===== config.mk =====
export PLATFORM = ihp-sg13g2
export DESIGN_NAME = nn_weight_loader_flat
export DESIGN_NICKNAME = d
export VERILOG_FILES = /design/src/rtl/nn_weight_loader_if.sv /design/src/rtl/nn_weight_loader.sv /design/src/flat_wrapper.sv
export SDC_FILE = /design/constraint.sdc
export NUM_CORES = 1
export LEC_CHECK = 0
export ABC_CLOCK_PERIOD_IN_PS = 3550
export BUFFER_PORTS_ARGS = -buffer_cell sg13g2_buf_2
export CAP_MARGIN = 10
export CORE_UTILIZATION = 63
export CTS_BUF_LIST = sg13g2_buf_8
export CTS_CLUSTER_SIZE = 4
export DETAILED_ROUTE_END_ITERATION = 10
export PLACE_DENSITY_LB_ADDON = 0.3
export SLEW_MARGIN = 25
export SYNTH_ARGS = -nofsm -noshare
export SYNTH_HDL_FRONTEND = slang
export SYNTH_SLANG_ARGS = --single-unit

===== constraint.sdc =====
create_clock -name clk -period 3.55 [get_ports clk]
set_clock_uncertainty 0.05 [all_clocks]
set_input_delay 0.71 -clock clk [delete_from_list [all_inputs] [get_ports clk]]
set_output_delay 0.71 -clock clk [all_outputs]
set_load 0.005 [all_outputs]

===== src/rtl/nn_weight_loader_if.sv =====
// Valid/ready word stream carrying weight and bias words into nn_weight_loader.
// The master drives valid/data/last; the slave answers with ready.
interface nn_weight_loader_if #(
  parameter int WEIGHT_BITS = 3
);
  logic                   valid;
  logic                   ready;
  logic [WEIGHT_BITS-1:0] data;
  logic                   last;

  modport master (output valid, output data, output last, input ready);
  modport slave  (input valid, input data, input last, output ready);
endinterface


===== src/rtl/nn_weight_loader.sv =====
// Loads a framed stream of weight/bias words into shadow registers and commits them
// atomically to the active network parameter buses only when the frame is well formed.
module nn_weight_loader #(
  parameter int  N_INPUTS    = 4,
  parameter int  N_LAYER_1   = 2,
  parameter int  N_LAYER_2   = 2,
  parameter int  WEIGHT_BITS = 3,
  localparam int N_WEIGHTS   = N_INPUTS*N_LAYER_1 + N_LAYER_1*N_LAYER_2 + N_LAYER_2*2,
  localparam int N_BIAS      = N_LAYER_1 + N_LAYER_2 + 2,
  localparam int N_WORDS     = N_WEIGHTS + N_BIAS,
  localparam int CW          = $clog2(N_WORDS+1)
) (
  input  logic                             clk,
  input  logic                             reset,
  input  logic                             start,
  nn_weight_loader_if.slave                s,
  output logic [N_WEIGHTS*WEIGHT_BITS-1:0] weights_t,
  output logic [N_BIAS*WEIGHT_BITS-1:0]    bias_t,
  output logic                             loaded,
  output logic                             busy,
  output logic                             err,
  output logic [CW-1:0]                    word_cnt
);
  localparam int WB = WEIGHT_BITS;

  typedef enum logic [1:0] {IDLE, LOAD, COMMIT, ERR} state_t;

  state_t                      state, next_state;
  logic [N_WEIGHTS*WB-1:0]     shadow_w;
  logic [N_BIAS*WB-1:0]        shadow_b;
  logic                        accept;
  logic                        clear;
  logic                        last_word;
  logic                        set_err;

  assign s.ready   = (state == LOAD);
  // A start in LOAD restarts the frame, so a word offered in that same cycle is dropped.
  assign accept    = s.valid && s.ready && !start;
  assign clear     = start && (state != COMMIT);
  assign last_word = (word_cnt == CW'(N_WORDS-1));

  // NOTE: every output of this block gets a default first, so no path leaves one unassigned (no latches).
  always_comb begin
    next_state = state;
    set_err    = 1'b0;
    case (state)
      IDLE:   if (start) next_state = LOAD;
      LOAD: begin
        if (accept) begin
          if (last_word && s.last) begin
            next_state = COMMIT;
          end else if (last_word || s.last) begin
            next_state = ERR;
            set_err    = 1'b1;
          end
        end
      end
      COMMIT: next_state = IDLE;
      ERR:    if (start) next_state = LOAD;
      default: next_state = IDLE;
    endcase
  end

  // NOTE: sequential state uses non-blocking assignments so every register samples pre-edge values.
  always_ff @(posedge clk) begin
    if (reset) begin
      // NOTE: the shadow registers are reset too, so nothing stale can ever reach the active buses.
      state     <= IDLE;
      busy      <= 1'b0;
      err       <= 1'b0;
      loaded    <= 1'b0;
      word_cnt  <= '0;
      shadow_w  <= '0;
      shadow_b  <= '0;
      weights_t <= '0;
      bias_t    <= '0;
    end else begin
      state <= next_state;
      busy  <= (next_state == LOAD) || (next_state == COMMIT);

      if (clear) begin
        word_cnt <= '0;
        err      <= 1'b0;
        shadow_w <= '0;
        shadow_b <= '0;
      end else if (accept) begin
        word_cnt <= word_cnt + 1'b1;
        for (int k = 0; k < N_WEIGHTS; k++)
          if (word_cnt == CW'(k)) shadow_w[k*WB +: WB] <= s.data;
        for (int k = 0; k < N_BIAS; k++)
          if (word_cnt == CW'(N_WEIGHTS+k)) shadow_b[k*WB +: WB] <= s.data;
      end

      if (set_err) err <= 1'b1;

      // The only edge on which the active parameter set changes.
      if (state == COMMIT) begin
        weights_t <= shadow_w;
        bias_t    <= shadow_b;
        loaded    <= 1'b1;
      end
    end
  end
endmodule

===== src/flat_wrapper.sv =====
// flat-port wrapper written by rule: the top's interface ports become plain ports
module nn_weight_loader_flat 
#(
  parameter int  N_INPUTS    = 4,
  parameter int  N_LAYER_1   = 2,
  parameter int  N_LAYER_2   = 2,
  parameter int  WEIGHT_BITS = 3,
  localparam int N_WEIGHTS   = N_INPUTS*N_LAYER_1 + N_LAYER_1*N_LAYER_2 + N_LAYER_2*2,
  localparam int N_BIAS      = N_LAYER_1 + N_LAYER_2 + 2,
  localparam int N_WORDS     = N_WEIGHTS + N_BIAS,
  localparam int CW          = $clog2(N_WORDS+1)
)
  (clk, reset, start, weights_t, bias_t, loaded, busy, err, word_cnt, s_valid, s_data, s_last, s_ready);
  nn_weight_loader_if #(.WEIGHT_BITS(WEIGHT_BITS)) s_i ();
  input  logic clk;
  input  logic reset;
  input  logic start;
  output logic [N_WEIGHTS*WEIGHT_BITS-1:0] weights_t;
  output logic [N_BIAS*WEIGHT_BITS-1:0] bias_t;
  output logic loaded;
  output logic busy;
  output logic err;
  output logic [CW-1:0] word_cnt;
  input wire logic [$bits(s_i.valid)-1:0] s_valid;
  input wire logic [$bits(s_i.data)-1:0] s_data;
  input wire logic [$bits(s_i.last)-1:0] s_last;
  output wire logic [$bits(s_i.ready)-1:0] s_ready;
  assign s_i.valid = s_valid;
  assign s_i.data = s_data;
  assign s_i.last = s_last;
  assign s_ready = s_i.ready;
  nn_weight_loader #(.N_INPUTS(N_INPUTS), .N_LAYER_1(N_LAYER_1), .N_LAYER_2(N_LAYER_2), .WEIGHT_BITS(WEIGHT_BITS)) u_core (.clk(clk), .reset(reset), .start(start), .s(s_i), .weights_t(weights_t), .bias_t(bias_t), .loaded(loaded), .busy(busy), .err(err), .word_cnt(word_cnt));
endmodule

==> results of run 1 <==
## per-layer routing
layer   vias up  part of all wire  global-route usage
Metal1     2603                 -                   -
Metal3      123              0.40               0.151
Metal4        0             0.026             0.00190
Metal5        -                 0                   0
Metal2     2298              0.57               0.283
## worst paths after layout
path | slack (ps) | endpoint | start | cells after the start
max | 1830 | u_core.weights_t[27] | u_core.state[0] | 8
min | 240 | u_core.err | u_core.err | 2
max reg2reg | 1830 | u_core.weights_t[27] | u_core.state[0] | 8
min reg2reg | 240 | u_core.err | u_core.err | 2
## critical path: stages, from the launching register on
cell and delay [ps]:
dfrbpq_1 210, nand2b_1 110, buf_1 200, buf_1 220
buf_1 210, buf_1 170, buf_1 190, nand2_1 110
a21oi_1 100
## cells in the mapped netlist
| cell | instances |
|---|---|
| a221oi_1 | 2 |
| nor2_1 | 9 |
| nand4_1 | 5 |
| and2_1 | 41 |
| inv_1 | 5 |
| nand2_1 | 143 |
| buf_8 | 3 |
| or4_1 | 6 |
| buf_1 | 33 |
| nor3_1 | 4 |
| o21ai_1 | 31 |
| a21o_1 | 2 |
| xor2_1 | 1 |
| nor2_2 | 1 |
| tiehi | 1 |
| or2_1 | 2 |
| mux2_1 | 36 |
| xnor2_1 | 4 |
| nor2b_2 | 1 |
| buf_16 | 1 |
| and3_1 | 1 |
| a21oi_1 | 69 |
| nor4_1 | 2 |
| and4_1 | 1 |
| buf_2 | 12 |
| dfrbpq_1 | 142 |
| nor2b_1 | 4 |
| nand3b_1 | 2 |
| nor3_2 | 1 |
| nand2b_2 | 1 |
| buf_4 | 7 |
| nand3_1 | 38 |
| nand2b_1 | 6 |
## layout make-up
class                           instances  area share
Clock buffer                           49      0.0806
Clock inverter                         14     0.00532
Inverter                                5     0.00190
Multi-Input combinational cell        413       0.274
Sequential cell                       142       0.485
Tie cell                              142      0.0719
Timing Repair Buffer                  140      0.0813
## layout by cell type, fill, tap and decap left out, types with 4 or more instances in the layout
master | netlist | final
nor2_1 | 9 | 9
buf_1 | 33 | 58
nand4_1 | 5 | 5
dfrbpq_1 | 142 | 142
a21oi_1 | 69 | 69
or4_1 | 6 | 6
nor3_1 | 4 | 4
o21ai_1 | 31 | 31
xnor2_1 | 4 | 4
nor2b_1 | 4 | 4
buf_8 | 3 | 49
nand2b_1 | 6 | 6
nand3_1 | 38 | 38
tiehi | 1 | 142
mux2_1 | 36 | 36
nand2_1 | 143 | 143
and2_1 | 41 | 41
inv_1 | 5 | 19
buf_2 | 12 | 82
## metrics by stage
stage	setup WS, ps	power (W)	hold slack, ps	instances	utilization
finish	1830	0.00378	237	905	0.806
global route	1660	0.00387	258	905	0.806
floorplan	2030	0.00224	217	758	-
CTS	1840	0.00378	236	905	0.806
global placement	1680	0.00225	228	842	0.737
detailed placement	1620	0.00225	228	842	0.737
## flip-flops by register name, summed over array words and instances (netlist names)
signal	flops
u_core.word_cnt	5
u_core.weights_t	48
u_core.busy	1
u_core.shadow_b	18
u_core.loaded	1
u_core.err	1
u_core.bias_t	18
u_core.shadow_w	48
u_core.state	2
## where the power goes
group | switching [W] | total (W) | internal (W)
combinational | 0.0000579 | 0.0000723 | 0.0000143
clock | 0.000511 | 0.00153 | 0.00102
sequential | 0.00000113 | 0.00217 | 0.00217
total | 0.000570 | 0.00378 | 0.00320
## kinds of logic after synthesis
kind of cell | share of synthesized area
AND/OR/NAND/NOR | 0.195
other | 0.000632
buffers and inverters | 0.0517
XOR/XNOR | 0.00632
multiplexers | 0.0569
AO/OA/AOI/OAI | 0.0838
flip-flops | 0.606
==> flow_summary.yaml, run 1 <==
worst_setup_path:
  critPathLaunchType: "flip-flop"
  critPathMaxFanout: 8
  path_class: "flip-flop to flip-flop"
  required_ps: 3660
  crit_path_end_kind: "flip-flop"
  cp.arrival_ps: 1830
final_layout:
  syn_to_final_growth_pct: 24.9
  nets: 901
  multi_input_area_sq_mm: 0.00392
  antenna_cells: 0
  final_layout_size_suffix_gt1_frac: 0.149
  n_fill_cell: 682
  finalInstanceArea_sq_mm: 0.0143
  regArea_sq_mm: 0.00696
sta:
  finalSetupViolations: 0
  finalCriticalPeriod_ps: 1720
  hold_violations: 0
  rsz0062_at_grt: "false"
  relSlewSlack: 0.847
  tns_ps: 0
  drv_fanout: 1
  clock.fmax_ghz: 0.581
  period_share: 0.485
  worst-slew-pin-transition_ps: 385
  drv_slew: 0
clocking:
  clock-root-buffer: "buf_8"
  clk_pin_slew_ps: 30
  tritoncts: "done"
  cts-resized-gates: 0
  cts.sinks: 142
  cts_inserted_buffers: 49
  insertion_delay_ps: 300
  postCtsSetupRepairBufs: 0
  cts_buffer_depth: 3
  holdBufCountCts: 0
  htreeDepth: 5
grt:
  grt_pass1_wl_mm: 34.7
  antenna_found_initial: 0
  grt_pass1_vias: 5239
  grt.overflow.total: 0
  globalRouteTotalUtil: 0.105
  grt_start_max_net_pins: 17
placement:
  postPlaceCellArea_sq_mm: 0.0131
  hpwl_mm: 16.0
  port_buffers: 82
  gp_congestion: 0.475
floorplan:
  start_util: 0.646
  core_sq_mm: 0.0178
  dieWidth_um: 170
  pin_count: 83
  n_tap_cell: 0
  core.rowCount: 35
  die_h_um: 170
  dieArea_sq_mm: 0.0289
logic_synthesis:
  synthDominantCellAreaShare: 0.606
  seq_area_frac_synth: 0.606
  syn-cell-area_sq_mm: 0.0115
  ys_warn_count: 1
  synth_area_leader_cell: "dfrbpq_1"
  ys_seq_elements: 142
  ys_types: 33
  synth_area_leaders: "dfrbpq_1 (61%), nand2_1 (9.0%), mux2_1 (5.7%)"
  syn-instance-count: 617
  synth.avg_cell_area_sq_um: 18.6
detailed_routing:
  drtPass1Iterations: 4
  wl_metal4_um: 558
  ant_nets: 0
  via_count: 5024
  metal2Wirelength_mm: 12.5
  routedWlPerCell_um: 24.1
  viasPerCell: 5.55
  drc: 0
  drtIter0Drc: 263
  metal3_length_mm: 8.84
  wl_mm: 21.9
hold_path:
  hp-class: "flip-flop to flip-flop"
pwr:
  leakage_nw: 312
  power.density_mw_per_mm2: 263
  vdd_ir_drop_max_mv: 3.50
run_status:
  status: "finished, violations left"
  violations: "max-fanout violations"
flow_run:
  drv_cap: 0
(Power assumes the default switching activity.)
==> run 2: changes to the inputs <==
Settings changed: ABC_AREA set to 1, ABC_CLOCK_PERIOD_IN_PS 3550 to 1700, CORE_UTILIZATION 63 to 59.
Clock period 3.55 ns to 1.7 ns, I/O delays scaled along.
==> run 2 against run 1 <==
The run still ends with max-fanout violations unresolved. Maximum frequency increased by 22%. Design area grew 2.1%. Synthesized cell count is 18% higher. Synthesized area up 0.87%. Critical endpoint is now u_core.shadow_w[33]. Sequential power rose by 110%. First-iteration DRC count increased by 23%.
==> flow_summary.yaml, run 2 <==
run_status:
  status: "finished, violations left"
  violations: "max-fanout violations"
detailed_routing:
  routedWlPerCell_um: 21.0
  viasPerCell: 5.22
  via_count: 5378
  drtIter0Drc: 323
  ant_nets: 0
  drc: 0
  drtPass1Iterations: 4
  wl_mm: 21.6
placement:
  hpwl_mm: 16.1
  port_buffers: 82
  gp_congestion: 0.479
  postPlaceCellArea_sq_mm: 0.0134
final_layout:
  final_layout_size_suffix_gt1_frac: 0.152
  utilization: 0.770
  layout_common_cells: "dfrbpq_1 (142), tiehi (142), nor2_1 (126)"
  reg.largest.list: "u_core.shadow_w x48, u_core.weights_t x48"
  n_fill_cell: 788
  syn_to_final_growth_pct: 26.4
  antenna_cells: 0
  nets: 1026
  finalInstanceArea_sq_mm: 0.0146
worst_setup_path:
  r2r_cells: 7
  worstSetupStartpoint: "u_core.state[0]"
  critPathLaunchType: "flip-flop"
  r2r-end: "u_core.shadow_w[33]"
  critPathMaxFanout: 8
  cp-endpoint: "u_core.shadow_w[33]"
  cp.arrival_ps: 1530
  required_ps: 1820
  path_class: "flip-flop to flip-flop"
  crit_path_end_kind: "flip-flop"
  r2r-start: "u_core.state[0]"
  rrSetupSlack_ps: 290
sta:
  hold_ws_ps: 155
  relSlewSlack: 0.855
  hold_violations: 0
  finalCriticalPeriod_ps: 1410
  tns_ps: 0
  period_share: 0.828
  worst-slew-pin-transition_ps: 364
  clock.fmax_ghz: 0.710
  drv_fanout: 1
  finalSetupViolations: 0
  drv_slew: 0
  rsz0062_at_grt: "false"
clocking:
  cts_inserted_buffers: 49
  htreeDepth: 5
  tritoncts: "done"
  holdBufCountCts: 0
  postCtsSetupRepairBufs: 0
  clock-root-buffer: "buf_8"
  clk_pin_slew_ps: 30
  insertion_delay_ps: 300
  cts.sinks: 142
  cts-resized-gates: 0
  cts_buffer_depth: 3
logic_synthesis:
  synth_area_leader_cell: "dfrbpq_1"
  synth.most_common_cell: "dfrbpq_1"
  ys_warn_count: 1
  seq_area_frac_synth: 0.601
  synthDominantCellAreaShare: 0.601
  syn-cell-area_sq_mm: 0.0116
  ys_seq_elements: 142
  synth_area_leaders: "dfrbpq_1 (60%), nor2_1 (7.9%), nand2_1 (6.4%)"
  syn-instance-count: 728
  synth_common_cells: "dfrbpq_1 (142), nor2_1 (126), nand2_1 (102), inv_1 (84), a21oi_1 (77)"
  ys.flop_type: "dfrbpq_1"
  ys_types: 20
  synth.avg_cell_area_sq_um: 15.9
grt:
  grt.overflow.total: 0
  antenna_found_initial: 0
  globalRouteTotalUtil: 0.0973
  grt_pass1_vias: 5386
  grt_start_max_net_pins: 17
  grt_pass1_wl_mm: 34.8
pwr:
  leakage_nw: 368
  power_w: 0.00795
  power.density_mw_per_mm2: 543
  vdd_ir_drop_max_mv: 6.93
floorplan:
  pin_count: 83
  die_h_um: 175
  dieWidth_um: 175
  start_util: 0.609
  n_tap_cell: 0
  core.rowCount: 36
  core_sq_mm: 0.0190
  dieArea_sq_mm: 0.0307
flow_run:
  drv_cap: 0
hold_path:
  hp-class: "input port to flip-flop"
[run 2: cell types whose count changed after synthesis, moves of 8 or more]
cell,delta
nor3_1,+20
nand4_1,+12
nor2_1,+117
o21ai_1,+37
inv_2,+8
nand2_1,-41
and2_1,-40
nand3_1,-25
a21oi_1,+8
mux2_1,-36
inv_1,+79
[run 2: how the worst min path moves through the flow]
stage	startpoint	cells after the start	end
after CTS	reset	2	u_core.loaded
after floorplan	u_core.shadow_w[47]	2	u_core.weights_t[47]
after detailed placement	u_core.weights_t[12]	2	u_core.weights_t[12]
after global routing	reset	2	u_core.loaded
final	reset	2	u_core.loaded
after global placement	u_core.weights_t[45]	2	u_core.weights_t[45]
[run 2: cell families after synthesis]
| family | count (synthesis) | share of synthesized area |
|---|---|---|
| AND/OR/NAND/NOR | 297 | 0.201 |
| buffers and inverters | 143 | 0.0841 |
| flip-flops | 142 | 0.601 |
| AO/OA/AOI/OAI | 145 | 0.114 |
| other | 1 | 0.000627 |
[run 2: cell type report]
| class | count | area, sq um | area share |
|---|---|---|---|
| Clock buffer | 49 | 1160 | 0.0789 |
| Clock inverter | 14 | 76.2 | 0.00521 |
| Sequential cell | 142 | 6960 | 0.475 |
| Timing Repair Buffer | 148 | 1250 | 0.0856 |
| Multi-Input combinational cell | 442 | 3640 | 0.249 |
| Inverter | 93 | 526 | 0.0359 |
| Tie cell | 142 | 1030 | 0.0704 |
[run 2: power by group]
part	total [W]	switching, W	internal (W)
Sequential	0.00457	0.00000921	0.00456
Combinational	0.000186	0.000136	0.0000502
Clock	0.00319	0.00106	0.00213
[run 2: through the flow]
step / setup slack, ps / instances
2_1_floorplan: 550 / 869
3_3_place_gp: 288 / 967
3_5_place_dp: 230 / 967
4_1_cts: 250 / 1030
5_1_grt: 149 / 1030
6_report: 292 / 1030
[run 2: critical path: stages (launching register included)]
cell	delay [ps]
dfrbpq_1	190
inv_1	70
nand2_1	130
a21oi_1	320
buf_2	200
buf_1	180
nand2_1	90
nor2_1	60
[run 2: per-layer routing]
layer / vias up / track usage / wire, um
Metal1: 2875 / - / -
Metal2: 2378 / 0.270 / 12300
Metal3: 125 / 0.135 / 8560
Metal4: 0 / 0.000737 / 686
Metal5: - / 0 / 0
==> run 3: changes to the inputs <==
Settings changed: ABC_CLOCK_PERIOD_IN_PS 1700 to 1400.
Clock period 1.7 ns to 1.4 ns, I/O delays scaled along.
==> run 3 against run 2 <==
The flow still finishes with violations (max-fanout violations). First-iteration DRC count fell by 2.8%. Utilization up 1.1 points. Largest power group unchanged. Clock power grew 22%. Sequential share of layout area is 0.70 points lower. Flip-flop and latch count is the same. Sequential power up 21%. Highest routed layer is now Metal5. Non-clock buffer count up 16. Die area stayed put.
==> flow_summary.yaml, run 3 (synthesized netlist as in run 2, its figures left out) <==
run_status:
  status: "finished, violations left"
  violations: "max-fanout violations"
sta:
  drv_slew: 0
  finalSetupViolations: 0
  clock.fmax_ghz: 0.774
  period_share: 0.923
  hold_violations: 0
  hold_ws_ps: 103
  worst-slew-pin-transition_ps: 300
  tns_ps: 0
  relSlewSlack: 0.880
  finalCriticalPeriod_ps: 1290
  drv_fanout: 1
floorplan:
  dieArea_sq_mm: 0.0307
  dieWidth_um: 175
  pin_count: 83
  n_tap_cell: 0
  die_h_um: 175
  core_sq_mm: 0.0190
  core.rowCount: 36
  start_util: 0.609
detailed_routing:
  drc: 0
  ant_nets: 0
  routedWlPerCell_um: 21.2
  viasPerCell: 5.25
  wl_mm: 22.2
  via_count: 5490
  drtIter0Drc: 314
  drtPass1Iterations: 5
clocking:
  cts_buffer_depth: 3
  htreeDepth: 5
  insertion_delay_ps: 300
  tritoncts: "done"
  clk_pin_slew_ps: 30
  cts_inserted_buffers: 49
  clock-root-buffer: "buf_8"
  cts.sinks: 142
  holdBufCountCts: 0
worst_setup_path:
  slowest_stage: "nand4_1"
  required_ps: 1520
  path_class: "flip-flop to flip-flop"
  crit_family: "simple AND/OR/NAND/NOR gates"
  max_stage_delay_ps: 350
  critPathMaxFanout: 6
  crit_path_end_kind: "flip-flop"
  cp.arrival_ps: 1410
  critPathLaunchType: "flip-flop"
  cp_num_buf_inv: 1
  crit_chain: "inv_1, nor2_1, nand4_1, nand2_1, nor2b_1"
final_layout:
  reg.largest.list: "u_core.shadow_w x48, u_core.weights_t x48"
  syn_to_final_growth_pct: 28.3
  instances_no_fill: 1046
  nets: 1042
  layout_common_cells: "dfrbpq_1 (142), tiehi (142), nor2_1 (126)"
  multi_input_area_sq_mm: 0.00365
  n_fill_cell: 800
  antenna_cells: 0
  finalInstanceArea_sq_mm: 0.0149
  regArea_sq_mm: 0.00696
  final_layout_size_suffix_gt1_frac: 0.157
grt:
  globalRouteTotalUtil: 0.100
  grt_start_max_net_pins: 17
  antenna_found_initial: 0
  grt_pass1_vias: 5457
  grt_pass1_wl_mm: 35.8
  grt.overflow.total: 0
pwr:
  vdd_ir_drop_max_mv: 6.58
  leakage_nw: 351
  power.density_mw_per_mm2: 651
placement:
  postPlaceCellArea_sq_mm: 0.0136
  hpwl_mm: 16.5
  port_buffers: 82
  gp_congestion: 0.479
  post-place-cells: 981
hold_path:
  hp-class: "input port to flip-flop"
flow_run:
  drv_cap: 0
run 3: changes by cell type in the layout (fill, tap and decap cells not counted), sizes merged:
cell / delta
buf: +16
run 3: per-layer routing:
layer / vias to the layer above / GRT usage / wire length, um
Metal5: - / 0 / 64
Metal4: 9 / 0.00206 / 943
Metal1: 2907 / - / -
Metal3: 163 / 0.141 / 8690
Metal2: 2411 / 0.273 / 12500
run 3: repair_timing:
action,CTS,global route
gates resized for setup,0,2
endpoints found under the setup margin,0,4
setup buffers,0,2
run 3: worst reg2reg max path: stages, from the launching register on:
cell	delay, ps
dfrbpq_1	240
inv_1	70
nor2_1	240
nand4_1	350
nand2_1	90
nor2b_1	120
run 3: worst paths after layout:
path	from	end	slack [ps]	cells after the start
max	u_core.word_cnt[1]	u_core.shadow_w[8]	110	5
min	reset	u_core.loaded	100	2
max reg2reg	u_core.word_cnt[1]	u_core.shadow_w[8]	110	5
min reg2reg	u_core.bias_t[11]	u_core.bias_t[11]	240	2
run 3: layout make-up:
cell class,instances,share of cell area
multi-input combinational,442,0.246
tie,142,0.0694
clock buffer,49,0.0778
inverter,93,0.0354
sequential,142,0.468
clock inverter,14,0.00513
timing repair buffer,164,0.0984
run 3: per-stage QoR:
step           utilization  worst slack [ps]  total power, W
6_report             0.782               108         0.00967
5_1_grt              0.782             -2.87         0.00996
4_1_cts              0.780              95.9         0.00970
3_5_place_dp         0.715              19.8         0.00582
3_3_place_gp         0.715              69.3         0.00582
2_1_floorplan            -               310         0.00573
run 3: power by group:
part / switching (W) / internal, W
Clock: 0.00129 / 0.00259
Sequential: 0.0000113 / 0.00554
Combinational: 0.000170 / 0.0000698
Total: 0.00147 / 0.00820
